===== src/rtl/snitch_icache_refill_arbiter.sv =====
// snitch_icache_refill_arbiter: round-robin refill arbiter with outstanding-refill limit and response routing
module snitch_icache_refill_arbiter #(
  parameter int NR_PORTS      = 4,
  parameter int ADDR_WIDTH    = 48,
  parameter int LINE_WIDTH    = 128,
  parameter int PENDING_COUNT = 2,
  parameter int IW            = (NR_PORTS > 1) ? $clog2(NR_PORTS) : 1
) (
  input  logic                                   clk_i,
  input  logic                                   rst_ni,
  input  logic [NR_PORTS-1:0][ADDR_WIDTH-1:0]    in_req_addr_i,
  input  logic [NR_PORTS-1:0]                    in_req_valid_i,
  output logic [NR_PORTS-1:0]                    in_req_ready_o,
  output logic [LINE_WIDTH-1:0]                  in_rsp_data_o,
  output logic [NR_PORTS-1:0]                    in_rsp_valid_o,
  input  logic [NR_PORTS-1:0]                    in_rsp_ready_i,
  output logic [ADDR_WIDTH-1:0]                  out_req_addr_o,
  output logic [IW-1:0]                          out_req_id_o,
  output logic                                   out_req_valid_o,
  input  logic                                   out_req_ready_i,
  input  logic [LINE_WIDTH-1:0]                  out_rsp_data_i,
  input  logic [IW-1:0]                          out_rsp_id_i,
  input  logic                                   out_rsp_valid_i,
  output logic                                   out_rsp_ready_o,
  output logic [$clog2(PENDING_COUNT+1)-1:0]     pending_o,
  output logic                                   rsp_err_o
);
  localparam int PW = $clog2(PENDING_COUNT+1);

  logic [IW-1:0] r_ptr, r_lock_idx, w_rr_idx, w_k;
  logic          r_lock, r_err;
  logic [PW-1:0] r_pending;
  logic          w_full, w_req_hs, w_rsp_hs, w_id_ok, w_stall;

  // Round-robin search; scanning downward lets the nearest valid port at/after ptr win
  always_comb begin
    w_rr_idx = r_ptr;
    for (int i = NR_PORTS-1; i >= 0; i--)
      if (in_req_valid_i[IW'((int'(r_ptr) + i) % NR_PORTS)]) w_rr_idx = IW'((int'(r_ptr) + i) % NR_PORTS);
  end

  // A stalled grant stays locked so later requesters cannot preempt it
  assign w_k             = r_lock ? r_lock_idx : w_rr_idx;
  assign w_full          = r_pending == PW'(PENDING_COUNT);
  assign out_req_valid_o = rst_ni & ~w_full & in_req_valid_i[w_k];
  assign out_req_addr_o  = in_req_addr_i[w_k];
  assign out_req_id_o    = w_k;
  assign w_req_hs        = out_req_valid_o & out_req_ready_i;
  assign w_stall         = out_req_valid_o & ~out_req_ready_i;

  // Only the granted port sees the downstream ready
  always_comb begin
    in_req_ready_o      = '0;
    in_req_ready_o[w_k] = w_req_hs;
  end

  // Responses carrying an unknown ID are accepted and dropped
  assign w_id_ok         = int'(out_rsp_id_i) < NR_PORTS;
  assign out_rsp_ready_o = w_id_ok ? in_rsp_ready_i[out_rsp_id_i] : 1'b1;
  assign w_rsp_hs        = out_rsp_valid_i & out_rsp_ready_o;
  assign in_rsp_data_o   = out_rsp_data_i;
  assign pending_o       = r_pending;
  assign rsp_err_o       = r_err;

  // Demultiplex the response valid onto the port named by its ID
  always_comb begin
    in_rsp_valid_o = '0;
    for (int i = 0; i < NR_PORTS; i++) in_rsp_valid_o[i] = out_rsp_valid_i & (out_rsp_id_i == IW'(i));
  end

  // Pointer, lock, saturating pending counter and sticky error flag
  always_ff @(posedge clk_i or negedge rst_ni) begin
    if (!rst_ni) begin
      r_ptr      <= '0;
      r_lock     <= 1'b0;
      r_lock_idx <= '0;
      r_pending  <= '0;
      r_err      <= 1'b0;
    end else begin
      if (w_req_hs) r_ptr <= (w_k == IW'(NR_PORTS-1)) ? '0 : w_k + 1'b1;
      r_lock <= w_stall;
      if (w_stall) r_lock_idx <= w_k;
      if (w_req_hs & ~w_rsp_hs) r_pending <= r_pending + 1'b1;
      else if (w_rsp_hs & ~w_req_hs & (r_pending != '0)) r_pending <= r_pending - 1'b1;
      if (w_rsp_hs & (~w_id_ok | (r_pending == '0))) r_err <= 1'b1;
    end
  end
endmodule


===== config.mk =====
export PLATFORM = asap7
export DESIGN_NAME = snitch_icache_refill_arbiter
export DESIGN_NICKNAME = d
export VERILOG_FILES = /design/src/rtl/snitch_icache_refill_arbiter.sv
export SDC_FILE = /design/constraint.sdc
export NUM_CORES = 1
export LEC_CHECK = 0
export ABC_AREA = 1
export ABC_CLOCK_PERIOD_IN_PS = 647
export BUFFER_PORTS_ARGS = -buffer_cell BUFx4_ASAP7_75t_R
export CELL_PAD_IN_SITES_DETAIL_PLACEMENT = 0
export CELL_PAD_IN_SITES_GLOBAL_PLACEMENT = 1
export CORE_ASPECT_RATIO = 1.5
export CORE_MARGIN = 1.5
export CORE_UTILIZATION = 16
export CORNER = WC
export CTS_BUF_LIST = BUFx8_ASAP7_75t_R
export DETAILED_ROUTE_END_ITERATION = 16
export GPL_ROUTABILITY_DRIVEN = 0
export PLACE_DENSITY_LB_ADDON = 0.1
export SYNTH_ARGS = -nofsm -noshare
export SYNTH_HDL_FRONTEND = slang
export SYNTH_SLANG_ARGS = --single-unit

===== constraint.sdc =====
# times in ps, capacitances in fF
create_clock -name clk_i -period 647 [get_ports clk_i]
set_clock_uncertainty 15 [all_clocks]
set_input_delay 97.05 -clock clk_i [delete_from_list [all_inputs] [get_ports clk_i]]
set_output_delay 97.05 -clock clk_i [all_outputs]
set_load 1 [all_outputs]

======== Yosys cells after proc, flatten, opt, wreduce, memory -nomap -nowiden ========
Index checks and enable logic that the tools add are counted.
W data, S select, Z words.
word-level totals
  output and inout port bits .............. 191
  word-level logic and storage cells ...... 74
  bits in registers ....................... 8
operators by class
  $add $sub $neg .......................... 6
  eq/ne operators ......................... 5
  mux-type cells .......................... 28
  reduce and logical (&&, ||, !) cells .... 5
  order comparisons ....................... 7
  bitwise logic cells ..................... 18
operator list
  cell                   count
  $bmux W48 S2           1
  $mux W48               1
  $lt A2 B4 Y1 const B   4
  $mux W2                8
  $and A1 B1 Y1          13
  $bmux W1 S2            6
  $mux W1                11
  $eq A2 B2 Y1 const B   4
  $add A2 B1 Y2 const B  3
  $lt A2 B3 Y1 const B   2
  $add A2 B2 Y2 const B  2
  $and A4 B4 Y4          1
  $logic_not A2 Y1       2
  $not A1 Y1             4
  $reduce_bool A2 Y1     2
  $demux W1 S2           1
  $eq A2 B1 Y1 const B   1
  $ge A2 B1 Y1 const B   1
  $sub A2 B1 Y2 const B  1
  $logic_and A1 B1 Y1    1

======== Longest topological paths before layout ========
Gate-level depths: netlist (run 1).
  word-level depth ........................ 18
  mapped depth ............................ 18
  depth with buffers taken out ............ 16

======== Least setup slack after synthesis (run 1) ========
OpenSTA, ideal clock, no wires.
  kind .................................... register to output
  start point ............................. reg r_ptr[0]
  end point ............................... out out_req_addr_o[17]
  arrival time ............................ 564.0 ps
  data required time ...................... 535.0 ps
  slack ................................... -29.0 ps
  cell stages (with the launch flop) ...... 15
  cell sequence ........................... DFFASRHQNx1 BUFx12f INVx3 NAND2x1 AO21x1 NAND2x1 AOI21x1 NAND2x1 AOI21x1 NOR2x2 NOR2x1 BUFx3 BUFx3 AO22x1 AO221x1
on the way
  longest elaborated chain between the ends .. 11
  elaborated cells on any way between the ends .. 22
  classes of those cells .................. add/sub (3); mux (19)
RTL lines
  item                                        line  source
  from (decl)                                 30    logic [IW-1:0] r_ptr, r_lock_idx, w_rr_idx, w_k;
  from (signal assigned)                      80    if (w_req_hs) r_ptr <= (w_k == IW'(NR_PORTS-1)) ? '0 : w_k + 1'b1;
  $add A2 B2 Y2                               39    if (in_req_valid_i[IW'((int'(r_ptr) + i) % NR_PORTS)]) w_rr_idx = IW'((int'(r_ptr) + i) % NR_PORTS);
  $bmux W1 S2                                 39
  $mux W1 (not written as such) (2 in a row)  39
  $mux W2 (3 in a row)                        39
  $mux W2 *                                   39
  $mux W2 *                                   43    assign w_k = r_lock ? r_lock_idx : w_rr_idx;
  $bmux W48 S2 *                              46    assign out_req_addr_o = in_req_addr_i[w_k];
  $mux W48 (not written as such) *            46
  to (decl)                                   17    output logic [ADDR_WIDTH-1:0] out_req_addr_o,
Every way passes the cells marked *; elsewhere a longest branch is shown, timed or not. The select of a mux whose other input is x is not followed.

======== Worst setup path in the final report (run 1) ========
  start point ............................. reg r_ptr[0]
  end point ............................... out out_req_addr_o[33]
Same word-level chain as after synthesis.

==> results of run 1 <==
-- cells in the final DEF, fill, tap and decap left out, types with 2 or more instances in the layout --
cell                     synthesis  final
BUFx4_ASAP7_75t_R                0    233
AO221x1_ASAP7_75t_R             48     48
BUFx4f_ASAP7_75t_R               1     34
AO22x1_ASAP7_75t_R              48     32
BUFx2_ASAP7_75t_R              144     27
INVx1_ASAP7_75t_R               21     20
BUFx3_ASAP7_75t_R                3     18
BUFx6f_ASAP7_75t_R               4     18
AO22x2_ASAP7_75t_R               0     16
AND3x1_ASAP7_75t_R              12     12
NOR2x1_ASAP7_75t_R              12     11
OAI21x1_ASAP7_75t_R             10     10
AOI21x1_ASAP7_75t_R             10     10
DFFASRHQNx1_ASAP7_75t_R          8      8
TIEHIx1_ASAP7_75t_R              1      8
NAND2x1_ASAP7_75t_R              7      7
AND2x2_ASAP7_75t_R               9      7
AO21x1_ASAP7_75t_R               6      6
NOR2x2_ASAP7_75t_R               2      5
NAND2x2_ASAP7_75t_R              4      4
AND2x4_ASAP7_75t_R               1      3
NOR3x1_ASAP7_75t_R               3      3
BUFx8_ASAP7_75t_R                0      3
BUFx12f_ASAP7_75t_R              1      3
XOR2x1_ASAP7_75t_R               2      2
OR3x1_ASAP7_75t_R                2      2
NAND3x1_ASAP7_75t_R              3      2
INVx2_ASAP7_75t_R                1      2
-- timing repair --
action,CTS,global route
cloned,0,8
hold endpoints to repair,0,0
setup buffers,8,10
endpoints found under the setup margin,59,62
gates resized for setup,34,63
pin swaps,4,11
-- path summary, 6_finish.rpt --
path	to	slack, ps	cells after the start
min in group clk_i	rsp_err_o	84	2
worst min-delay path	rsp_err_o	27	1
worst min register to register	rsp_err_o	84	2
worst max register to register	pending_o[1]	-78	20
max in group asynchronous	r_ptr[1]	577	1
worst max-delay path	out_req_addr_o[33]	-125	14
-- worst max-delay path, stage by stage, from the launching register on --
cell and delay [ps]:
DFFASRHQNx1_ASAP7_75t_R 94, BUFx6f_ASAP7_75t_R 41, XOR2x1_ASAP7_75t_R 47, OAI21x1_ASAP7_75t_R 36, NAND2x2_ASAP7_75t_R 31, AOI21x1_ASAP7_75t_R 22, OAI21x1_ASAP7_75t_R 28, AOI21x1_ASAP7_75t_R 30
NOR2x2_ASAP7_75t_R 30, BUFx6f_ASAP7_75t_R 36, NOR2x2_ASAP7_75t_R 32, BUFx6f_ASAP7_75t_R 40, AO22x1_ASAP7_75t_R 39, AO221x1_ASAP7_75t_R 49, BUFx4_ASAP7_75t_R 42
-- flip-flops by register name, summed over array words and instances (netlist names) --
signal      flops
r_lock_idx      2
pending_o       2
rsp_err_o       1
r_ptr           2
r_lock          1
-- cell families after synthesis --
family,count (synthesis),synth area share
buffers and inverters,177,0.3317
AOI/OAI and AO/OA,123,0.4189
and+or+nand+nor,56,0.1484
DFF,8,0.07814
xor gates and xnor gates,5,0.02179
other,1,0.001127
-- layer usage --
layer	up-vias	GRT usage
M1	1594	-
M2	2093	0.1045
M3	388	0.1271
M4	362	0.05092
M5	44	0.07020
M6	0	0.007024
M7	-	0
-- area by class of cell --
class / count / area (µm²) / area share
timing repair buffer: 333 / 34.70 / 0.5136
multi-input combinational: 186 / 23.69 / 0.3507
tap: 140 / 4.082 / 0.06042
sequential: 8 / 3.033 / 0.04489
inverter: 24 / 1.181 / 0.01748
clock buffer: 3 / 0.5249 / 0.007769
tie: 8 / 0.3499 / 0.005179
-- synth_stat cells, types with 3 or more instances --
master | number | area share
NOR2x1_ASAP7_75t_R | 12 | 0.027
AND2x2_ASAP7_75t_R | 9 | 0.020
NAND3x1_ASAP7_75t_R | 3 | 0.012
DFFASRHQNx1_ASAP7_75t_R | 8 | 0.078
NOR3x1_ASAP7_75t_R | 3 | 0.012
OAI21x1_ASAP7_75t_R | 10 | 0.030
AO221x1_ASAP7_75t_R | 48 | 0.18
BUFx6f_ASAP7_75t_R | 4 | 0.015
AO21x1_ASAP7_75t_R | 6 | 0.014
NAND2x1_ASAP7_75t_R | 7 | 0.016
BUFx2_ASAP7_75t_R | 144 | 0.27
NAND2x2_ASAP7_75t_R | 4 | 0.015
INVx1_ASAP7_75t_R | 21 | 0.024
AOI21x1_ASAP7_75t_R | 10 | 0.030
AO22x1_ASAP7_75t_R | 48 | 0.16
AND3x1_ASAP7_75t_R | 12 | 0.027
BUFx3_ASAP7_75t_R | 3 | 0.0068
-- stage by stage --
step                  util  hold WS [ps]  setup slack (ps)
global route        0.2817         27.19            -150.6
global placement    0.2619         84.19            -76.53
floorplan                -         53.80            -26.14
finish              0.2817         27.41            -125.3
detailed placement  0.2619         84.16            -79.49
CTS                 0.2707         27.51            -131.1
==> impl_metrics.prom, run 1 <==
# TYPE chip_impl_metric gauge
chip_impl_metric{name="postSynthCellCount",unit=""} 370
chip_impl_info{name="hp-class",value="input pin to asynchronous set/reset pin"} 1
chip_impl_info{name="worst_setup_path_start_kind",value="register"} 1
chip_impl_metric{name="post-route-worst-setup-slack",unit="ps"} -125.3
chip_impl_metric{name="slew_violations",unit=""} 0
chip_impl_metric{name="cts_made_buffers",unit=""} 3
chip_impl_metric{name="drtPass1Iterations",unit=""} 4
chip_impl_metric{name="maxSlewHeadroom",unit=""} 0.7160
chip_impl_metric{name="row_count",unit=""} 70
chip_impl_metric{name="cts.sink_count",unit=""} 8
chip_impl_metric{name="post_route_cells_drive_above_1_share",unit=""} 0.6744
chip_impl_metric{name="hold_viol_final",unit=""} 0
chip_impl_metric{name="ys_async_sr_fraction",unit=""} 1.000
chip_impl_metric{name="pin_count",unit=""} 525
chip_impl_metric{name="globalRoute.totalOverflow",unit=""} 0
chip_impl_metric{name="setup_total_negative_slack",unit="ps"} -6385
chip_impl_metric{name="postSynthAreaPerCell",unit="µm²"} 0.1049
chip_impl_metric{name="placed_cells",unit=""} 675
chip_impl_info{name="worst_setup_path_end_kind",value="primary output"} 1
chip_impl_metric{name="route.vias.total",unit=""} 4481
chip_impl_info{name="violations",value="setup timing"} 1
chip_impl_info{name="dr.max_layer_used",value="M6"} 1
chip_impl_metric{name="wl_m3",unit="µm"} 911
chip_impl_metric{name="cts-root-to-sink-buffers",unit=""} 2
chip_impl_metric{name="detail_route.iter0.violations",unit=""} 106
chip_impl_metric{name="port-buffer-count",unit=""} 268
chip_impl_metric{name="grt_first_pass_wirelength",unit="µm"} 2950
chip_impl_info{name="criticalPathCategory",value="register to primary output"} 1
chip_impl_metric{name="grt_max_degree",unit=""} 29
chip_impl_metric{name="antennaDiodeCount",unit=""} 0
chip_impl_info{name="prevailing_post_synth_register_cell",value="DFFASRHQNx1_ASAP7_75t_R"} 1
chip_impl_metric{name="grt.total_usage",unit=""} 0.07108
chip_impl_metric{name="clk_transition_reported_paths",unit="ps"} 15
chip_impl_metric{name="yosysWarningCount",unit=""} 1
chip_impl_metric{name="netlist_area",unit="µm²"} 38.81
chip_impl_metric{name="timing.max_cap.violations",unit=""} 0
chip_impl_metric{name="chipWidth",unit="µm"} 15.72
chip_impl_info{name="r2r_start",value="r_ptr[0]"} 1
chip_impl_metric{name="route.detailed.wl_per_inst",unit="µm"} 3.245
chip_impl_metric{name="die_height",unit="µm"} 22.07
chip_impl_metric{name="nets",unit=""} 898
chip_impl_metric{name="tightestPinTransition",unit="ps"} 90.89
chip_impl_metric{name="syn_to_final_growth",unit="%"} 74.08
chip_impl_metric{name="worstSkewPairLatency",unit="ps"} 59
chip_impl_metric{name="synth-seq-area-share",unit=""} 0.07814
chip_impl_metric{name="crit_required",unit="ps"} 535
chip_impl_metric{name="floorplan.die_area",unit="µm²"} 346.9
chip_impl_metric{name="setup_viol",unit=""} 61
chip_impl_metric{name="synth.ff_latch_count",unit=""} 8
chip_impl_metric{name="crit_arrival",unit="ps"} 660
chip_impl_metric{name="floorplan.initialDensity",unit=""} 0.1618
chip_impl_info{name="setup_repair_after_global_routing_missed_its_margin",value="true"} 1
chip_impl_metric{name="drt_wl_total",unit="µm"} 2278
chip_impl_info{name="cts_root_buf",value="BUFx8_ASAP7_75t_R"} 1
chip_impl_info{name="outcome",value="finished with violations"} 1
chip_impl_metric{name="placed_cell_area",unit="µm²"} 62.81
chip_impl_metric{name="hpwl",unit="µm"} 1953
chip_impl_metric{name="layout.cell_area.non_filler",unit="µm²"} 67.56
chip_impl_metric{name="finish.cell_count_without_fillers",unit=""} 702
chip_impl_metric{name="n_fill_cell",unit=""} 1143
chip_impl_metric{name="min_period",unit="ps"} 772.3
chip_impl_metric{name="min_period_over_period",unit=""} 1.194
chip_impl_metric{name="path_max_fanout",unit=""} 5
chip_impl_metric{name="dr_wl_m4",unit="µm"} 354
chip_impl_metric{name="post_cts_hold_buffer_count",unit=""} 0
chip_impl_metric{name="floorplan.core_area",unit="µm²"} 239.8
chip_impl_info{name="setup.worst_path.start",value="r_ptr[0]"} 1
chip_impl_metric{name="wl_m2",unit="µm"} 591
chip_impl_metric{name="fmaxAchievable",unit="GHz"} 1.295
chip_impl_metric{name="grt_pass1_vias",unit=""} 4328
chip_impl_metric{name="drc",unit=""} 0
chip_impl_metric{name="cts_max_level",unit=""} 1
chip_impl_info{name="cts_tree",value="done"} 1
chip_impl_metric{name="netlist-cell-type-count",unit=""} 32
chip_impl_metric{name="ant_nets",unit=""} 0
chip_impl_metric{name="avgViaCountPerCell",unit=""} 6.383
Power of run 1 is not shown: default switching activity piles up to over one toggle a cycle in this logic, so the estimate is an artifact.
==> run 2: changes to the inputs <==
--- a/config.mk
+++ b/config.mk
@@ -6,16 +6,15 @@
 export NUM_CORES = 1
 export LEC_CHECK = 0
 export ABC_AREA = 1
-export ABC_CLOCK_PERIOD_IN_PS = 647
+export ABC_CLOCK_PERIOD_IN_PS = 1000
 export BUFFER_PORTS_ARGS = -buffer_cell BUFx4_ASAP7_75t_R
 export CELL_PAD_IN_SITES_DETAIL_PLACEMENT = 0
 export CELL_PAD_IN_SITES_GLOBAL_PLACEMENT = 1
-export CORE_ASPECT_RATIO = 1.5
-export CORE_MARGIN = 1.5
-export CORE_UTILIZATION = 16
+export CORE_AREA = 1.5 1.5 16.4 16.6
 export CORNER = WC
 export CTS_BUF_LIST = BUFx8_ASAP7_75t_R
 export DETAILED_ROUTE_END_ITERATION = 16
+export DIE_AREA = 0 0 17.9 18.1
 export GPL_ROUTABILITY_DRIVEN = 0
 export PLACE_DENSITY_LB_ADDON = 0.1
 export SYNTH_ARGS = -nofsm -noshare
==> constraint.sdc (replaced) <==
# times in ps, capacitances in fF
create_clock -name clk_i -period 1000 [get_ports clk_i]
set_clock_uncertainty 15 [all_clocks]
set_input_delay 150 -clock clk_i [delete_from_list [all_inputs] [get_ports clk_i]]
set_output_delay 150 -clock clk_i [all_outputs]
set_load 1 [all_outputs]
==> run 2 against run 1 <==
  * The flow now finishes without violations
  * Register-to-register slack improved by 400 ps
  * Cell count decreased by 13%
  * Design area decreased by 12%
  * Hold slack improved by 52 ps
  * Worst setup slack improved by 190 ps
  * Critical endpoint is now out_req_addr_o[28]
  * Highest routed layer is now M7
==> impl_metrics.prom, run 2 (synthesis gave the netlist of run 1 again) <==
# TYPE chip_impl_metric gauge
chip_impl_metric{name="route.detailed.wl_per_inst",unit="µm"} 3.218
chip_impl_info{name="setup.worst_path.end",value="out_req_addr_o[28]"} 1
chip_impl_metric{name="avgViaCountPerCell",unit=""} 6.936
chip_impl_metric{name="wl_m2",unit="µm"} 605
chip_impl_info{name="setup_repair_after_global_routing_missed_its_margin",value="false"} 1
chip_impl_metric{name="crit_arrival",unit="ps"} 767
chip_impl_metric{name="syn_to_final_growth",unit="%"} 52.44
chip_impl_metric{name="grt_max_degree",unit=""} 50
chip_impl_metric{name="chipWidth",unit="µm"} 17.90
chip_impl_metric{name="dr_wl_m4",unit="µm"} 336
chip_impl_metric{name="hpwl",unit="µm"} 1661
chip_impl_metric{name="post_route_cells_drive_above_1_share",unit=""} 0.5968
chip_impl_metric{name="floorplan.initialDensity",unit=""} 0.1760
chip_impl_metric{name="antennaDiodeCount",unit=""} 0
chip_impl_metric{name="worstSkewPairLatency",unit="ps"} 59
chip_impl_metric{name="slew_violations",unit=""} 0
chip_impl_info{name="setup.worst_path.start",value="r_ptr[1]"} 1
chip_impl_metric{name="wl_m3",unit="µm"} 635
chip_impl_metric{name="post_cts_hold_buffer_count",unit=""} 0
chip_impl_metric{name="port-buffer-count",unit=""} 268
chip_impl_info{name="cts_root_buf",value="BUFx8_ASAP7_75t_R"} 1
chip_impl_metric{name="grt_first_pass_wirelength",unit="µm"} 2663
chip_impl_info{name="outcome",value="completed"} 1
chip_impl_metric{name="drc",unit=""} 0
chip_impl_metric{name="globalRoute.totalOverflow",unit=""} 0
chip_impl_metric{name="post-cts-setup-buffer-count",unit=""} 0
chip_impl_metric{name="timing.reg2reg.worst_path_depth",unit=""} 13
chip_impl_metric{name="nets",unit=""} 837
chip_impl_metric{name="grt_pass1_vias",unit=""} 4120
chip_impl_metric{name="cts_max_level",unit=""} 1
chip_impl_metric{name="setup_viol",unit=""} 0
chip_impl_metric{name="maxSlewHeadroom",unit=""} 0.1710
chip_impl_metric{name="cts.sink_count",unit=""} 8
chip_impl_metric{name="min_period",unit="ps"} 932.0
chip_impl_metric{name="tightestPinTransition",unit="ps"} 265.3
chip_impl_metric{name="die_height",unit="µm"} 18.10
chip_impl_metric{name="floorplan.die_area",unit="µm²"} 324.0
chip_impl_metric{name="drt_wl_total",unit="µm"} 1966
chip_impl_metric{name="floorplan.core_area",unit="µm²"} 220.5
chip_impl_metric{name="clk_transition_reported_paths",unit="ps"} 16
chip_impl_info{name="worst_setup_path_end_kind",value="primary output"} 1
chip_impl_metric{name="pin_count",unit=""} 525
chip_impl_metric{name="ant_nets",unit=""} 0
chip_impl_metric{name="setup_total_negative_slack",unit="ps"} 0
chip_impl_info{name="crit-reg2reg-capture",value="pending_o[1]"} 1
chip_impl_metric{name="fmaxAchievable",unit="GHz"} 1.073
chip_impl_info{name="r2r_start",value="r_ptr[1]"} 1
chip_impl_metric{name="grt.total_usage",unit=""} 0.06704
chip_impl_metric{name="cts-root-to-sink-buffers",unit=""} 2
chip_impl_metric{name="min_period_over_period",unit=""} 0.9320
chip_impl_metric{name="timing.max_cap.violations",unit=""} 0
chip_impl_metric{name="placed_cell_area",unit="µm²"} 58.41
chip_impl_metric{name="row_count",unit=""} 55
chip_impl_info{name="hp-class",value="input pin to asynchronous set/reset pin"} 1
chip_impl_metric{name="route.vias.total",unit=""} 4238
chip_impl_info{name="cts_tree",value="done"} 1
chip_impl_metric{name="path_max_fanout",unit=""} 49
chip_impl_metric{name="crit_required",unit="ps"} 835
chip_impl_metric{name="drtPass1Iterations",unit=""} 4
chip_impl_metric{name="utilization",unit=""} 0.2683
chip_impl_metric{name="hold_viol_final",unit=""} 0
chip_impl_metric{name="register_to_register_setup_slack",unit="ps"} 318
chip_impl_info{name="mostFrequentLayoutCell",value="BUFx4_ASAP7_75t_R"} 1
chip_impl_metric{name="finalHoldWorstSlack",unit="ps"} 79.55
chip_impl_info{name="worst_setup_path_start_kind",value="register"} 1
chip_impl_info{name="criticalPathCategory",value="register to primary output"} 1
chip_impl_metric{name="layout.cell_area.non_filler",unit="µm²"} 59.17
chip_impl_metric{name="n_fill_cell",unit=""} 1020
chip_impl_metric{name="cts_made_buffers",unit=""} 3
chip_impl_info{name="final_cell_mix",value="BUFx4_ASAP7_75t_R, AO22x1_ASAP7_75t_R, AO221x1_ASAP7_75t_R"} 1
chip_impl_metric{name="detail_route.iter0.violations",unit=""} 134
chip_impl_metric{name="post_cts.resized_instances",unit=""} 0
## run 2: changes by cell type in the layout (fill, tap and decap cells not counted), sizes merged
| cell | change |
|---|---|
| BUF | -59 |
| NOR2 | -2 |
## run 2: worst min path at each step
stage	cells past startpoint	slack (ps)	end	from
final	1	80	rsp_err_o	rst_ni
after global routing	1	81	rsp_err_o	rst_ni
after CTS	1	80	r_ptr[1]	rst_ni
after detailed placement	2	84	rsp_err_o	rsp_err_o
after global placement	2	84	rsp_err_o	rsp_err_o
after floorplan	2	86	rsp_err_o	rsp_err_o
## run 2: critical path, stage by stage (launching register included)
cell and delay [ps]:
DFFASRHQNx1_ASAP7_75t_R 130, XOR2x1_ASAP7_75t_R 69, OAI21x1_ASAP7_75t_R 40, NAND2x2_ASAP7_75t_R 31
INVx2_ASAP7_75t_R 14, AOI21x1_ASAP7_75t_R 19, NAND2x1_ASAP7_75t_R 18, AOI21x1_ASAP7_75t_R 44
NOR2x2_ASAP7_75t_R 41, INVx5_ASAP7_75t_R 23, NOR2x2_ASAP7_75t_R 69, AO22x1_ASAP7_75t_R 78
AO221x1_ASAP7_75t_R 50, BUFx4_ASAP7_75t_R 44
## run 2: stage by stage
stage | worst slack, ps | cells
floorplan | 256.8 | 377
global placement | 86.08 | 606
detailed placement | 79.29 | 606
CTS | 23.46 | 609
global route | 33.65 | 611
finish | 68.03 | 611
## run 2: layout make-up
cell class              count  area, µm²  area share
clock buffers               3     0.5249    0.008871
multi-input cells         184      22.86      0.3864
tie cells                   8     0.3499    0.005914
inverters                  24      1.152     0.01947
repair buffers            274      28.04      0.4739
flip-flops and latches      8      3.033     0.05126
well taps                 110      3.208     0.05421
## run 2: metal layers
metal | global-route usage | part of all wire | up-vias
M1 | - | - | 1471
M2 | 0.1252 | 0.31 | 1932
M3 | 0.09829 | 0.32 | 430
M4 | 0.04825 | 0.17 | 313
M5 | 0.04992 | 0.16 | 82
M6 | 0.02891 | 0.041 | 10
M7 | 0 | 0.00051 | -
Power of run 2 is left out for the same reason.
==> run 3: changes to the inputs <==
==> config.mk (replaced) <==
export PLATFORM = asap7
export DESIGN_NAME = snitch_icache_refill_arbiter
export DESIGN_NICKNAME = d
export VERILOG_FILES = /design/src/rtl/snitch_icache_refill_arbiter.sv
export SDC_FILE = /design/constraint.sdc
export NUM_CORES = 1
export LEC_CHECK = 0
export ABC_AREA = 1
export ABC_CLOCK_PERIOD_IN_PS = 1000
export BUFFER_PORTS_ARGS = -buffer_cell BUFx4_ASAP7_75t_R
export CORE_AREA = 1.5 1.5 16.5 16.7
export CORNER = WC
export CTS_BUF_LIST = BUFx8_ASAP7_75t_R
export DETAILED_ROUTE_END_ITERATION = 16
export DIE_AREA = 0 0 18 18.2
export GPL_ROUTABILITY_DRIVEN = 0
export SYNTH_ARGS = -nofsm -noshare
export SYNTH_HDL_FRONTEND = slang
export SYNTH_SLANG_ARGS = --single-unit
==> run 3 against run 2 <==
  * Non-clock buffer count is 1 lower
  * Register-to-register slack worse by 39 ps
  * Fmax is 3.1% lower
  * Sequential cell count stayed put
  * Via count is 0.76% higher
  * Die area is 1.1% higher
  * Core utilization is 0.31 points lower
  * Count of clock-buffer cells in the layout stayed put
  * Largest cell class unchanged
  * Wire length is 4.2% lower
==> impl_metrics.prom, run 3 (synthesis gave the netlist of run 1 again) <==
# TYPE chip_impl_metric gauge
chip_impl_metric{name="post_cts_hold_buffer_count",unit=""} 0
chip_impl_metric{name="grt_pass1_vias",unit=""} 3903
chip_impl_metric{name="port-buffer-count",unit=""} 268
chip_impl_info{name="final_cell_mix",value="BUFx4_ASAP7_75t_R, AO22x1_ASAP7_75t_R, AO221x1_ASAP7_75t_R"} 1
chip_impl_metric{name="hold_viol_final",unit=""} 0
chip_impl_metric{name="setup_total_negative_slack",unit="ps"} 0
chip_impl_metric{name="grt_first_pass_wirelength",unit="µm"} 2504
chip_impl_metric{name="cts-root-to-sink-buffers",unit=""} 2
chip_impl_metric{name="pin_count",unit=""} 525
chip_impl_info{name="cts_root_buf",value="BUFx8_ASAP7_75t_R"} 1
chip_impl_metric{name="setup_viol",unit=""} 0
chip_impl_metric{name="path_max_fanout",unit=""} 49
chip_impl_info{name="hp-class",value="input pin to asynchronous set/reset pin"} 1
chip_impl_metric{name="dp_slack",unit="ps"} 86.85
chip_impl_metric{name="post-route-worst-setup-slack",unit="ps"} 38.30
chip_impl_metric{name="cts_max_level",unit=""} 1
chip_impl_metric{name="cts.sink_count",unit=""} 8
chip_impl_info{name="mostFrequentLayoutCell",value="BUFx4_ASAP7_75t_R"} 1
chip_impl_metric{name="route.detailed.wl_per_inst",unit="µm"} 3.087
chip_impl_metric{name="worstSkewPairLatency",unit="ps"} 59
chip_impl_metric{name="n_fill_cell",unit=""} 962
chip_impl_metric{name="floorplan.die_area",unit="µm²"} 327.6
chip_impl_metric{name="ant_nets",unit=""} 0
chip_impl_metric{name="post_route_cells_drive_above_1_share",unit=""} 0.5960
chip_impl_metric{name="post-cts-setup-buffer-count",unit=""} 0
chip_impl_metric{name="syn_to_final_growth",unit="%"} 51.80
chip_impl_metric{name="crit_arrival",unit="ps"} 797
chip_impl_info{name="worst_setup_path_end_kind",value="primary output"} 1
chip_impl_metric{name="row_count",unit=""} 55
chip_impl_metric{name="min_period_over_period",unit=""} 0.9617
chip_impl_info{name="crit_path_cell_trace",value="INVx3 > NAND2x1 > AOI21x1 > NOR2x1 > OAI21x1 > AOI21x1 > NAND2x1 > AOI21x1 > NOR2x2 > INVx5 > NOR2x2 > AO22x1 > AO221x1 > BUFx4"} 1
chip_impl_metric{name="clk_transition_reported_paths",unit="ps"} 16
chip_impl_info{name="critical_path.top_delay_family",value="compound AO/OA/AOI/OAI gates"} 1
chip_impl_info{name="setup_repair_after_global_routing_missed_its_margin",value="false"} 1
chip_impl_metric{name="post_cts.resized_instances",unit=""} 0
chip_impl_metric{name="placed_cell_area",unit="µm²"} 58.39
chip_impl_info{name="crit_top_cell",value="AOI21x1_ASAP7_75t_R"} 1
chip_impl_metric{name="nets",unit=""} 836
chip_impl_metric{name="floorplan.initialDensity",unit=""} 0.1747
chip_impl_metric{name="finalHoldWorstSlack",unit="ps"} 78.58
chip_impl_metric{name="chipWidth",unit="µm"} 18
chip_impl_metric{name="antennaDiodeCount",unit=""} 0
chip_impl_metric{name="ff_latch_area",unit="µm²"} 3.033
chip_impl_metric{name="maxSlewHeadroom",unit=""} 0.2688
chip_impl_metric{name="register_to_register_setup_slack",unit="ps"} 279
chip_impl_metric{name="timing.max_cap.violations",unit=""} 0
chip_impl_metric{name="path_buf_inv",unit=""} 3
chip_impl_info{name="crit-reg2reg-capture",value="pending_o[1]"} 1
chip_impl_metric{name="min_period",unit="ps"} 961.7
chip_impl_metric{name="route.vias.total",unit=""} 4270
chip_impl_metric{name="grt_max_degree",unit=""} 50
chip_impl_metric{name="slew_violations",unit=""} 0
chip_impl_info{name="worst_setup_path_start_kind",value="register"} 1
chip_impl_info{name="cts_tree",value="done"} 1
chip_impl_metric{name="multi_input_comb_area",unit="µm²"} 22.86
chip_impl_metric{name="drt_wl_total",unit="µm"} 1883
chip_impl_metric{name="cts_made_buffers",unit=""} 3
chip_impl_metric{name="drtPass1Iterations",unit=""} 5
chip_impl_info{name="outcome",value="completed"} 1
chip_impl_metric{name="timing.reg2reg.worst_path_depth",unit=""} 13
chip_impl_metric{name="globalRoute.totalOverflow",unit=""} 0
chip_impl_metric{name="grt.total_usage",unit=""} 0.06256
chip_impl_info{name="criticalPathCategory",value="register to primary output"} 1
chip_impl_info{name="r2r_start",value="r_ptr[0]"} 1
chip_impl_info{name="library_cell_contributing_the_largest_single_delay_on_the_critical_path",value="DFFASRHQNx1_ASAP7_75t_R"} 1
chip_impl_metric{name="crit_required",unit="ps"} 835
chip_impl_metric{name="critical-path-max-stage-delay",unit="ps"} 156
chip_impl_metric{name="floorplan.core_area",unit="µm²"} 222.1
chip_impl_metric{name="detail_route.iter0.violations",unit=""} 101
chip_impl_metric{name="tightestPinTransition",unit="ps"} 234.0
chip_impl_metric{name="hpwl",unit="µm"} 1638
chip_impl_metric{name="fmaxAchievable",unit="GHz"} 1.040
chip_impl_metric{name="die_height",unit="µm"} 18.20
chip_impl_metric{name="drc",unit=""} 0
chip_impl_metric{name="avgViaCountPerCell",unit=""} 7.000
chip_impl_metric{name="layout.cell_area.non_filler",unit="µm²"} 58.92
run 3: how the worst max path moves through the flow:
| stage | startpoint | end | slack [ps] | cells after the start |
|---|---|---|---|---|
| 4_1_cts | r_ptr[0] | out_req_addr_o[28] | 32 | 14 |
| 6_report | r_ptr[0] | out_req_addr_o[7] | 38 | 14 |
| 5_1_grt | r_ptr[0] | out_req_addr_o[9] | 0.8 | 14 |
| 3_3_place_gp | in_req_valid_i[0] | out_req_addr_o[28] | 88 | 14 |
| 3_5_place_dp | in_req_valid_i[2] | out_req_addr_o[28] | 87 | 14 |
| 2_1_floorplan | in_req_valid_i[2] | out_req_addr_o[10] | 257 | 14 |
run 3: worst register-to-register path: stages, from the launching register on:
cell and delay (ps):
DFFASRHQNx1_ASAP7_75t_R 156, NOR2x1_ASAP7_75t_R 72, OAI21x1_ASAP7_75t_R 43, INVx1_ASAP7_75t_R 20, OR3x1_ASAP7_75t_R 50, NAND3x1_ASAP7_75t_R 24
AOI21x1_ASAP7_75t_R 50, INVx1_ASAP7_75t_R 34, OAI21x1_ASAP7_75t_R 23, AOI21x1_ASAP7_75t_R 67, NAND3x1_ASAP7_75t_R 55, NAND2x2_ASAP7_75t_R 39
INVx1_ASAP7_75t_R 22, OAI21x1_ASAP7_75t_R 20
run 3: layout make-up:
cell class	instances	area share
Timing Repair Buffer	273	0.4717
Multi-Input combinational cell	184	0.3880
Tap cell	110	0.05444
Sequential cell	8	0.05147
Inverter	24	0.01955
Clock buffer	3	0.008909
Tie cell	8	0.005939
run 3: routing by layer:
metal,wire length (µm),global-route usage,share of wire,vias to the layer above
M7,0,0,0,-
M6,80,0.02797,0.042,6
M5,254,0.03589,0.13,100
M4,316,0.04195,0.17,289
M3,639,0.09821,0.34,446
M2,592,0.1204,0.31,1961
M1,-,-,-,1468
run 3: per-stage QoR:
step | utilization | cells
floorplan | - | 377
finish | 0.2652 | 610
global placement | 0.2629 | 607
detailed placement | 0.2629 | 607
global route | 0.2652 | 610
CTS | 0.2652 | 610
Power of run 3 is left out for the same reason.
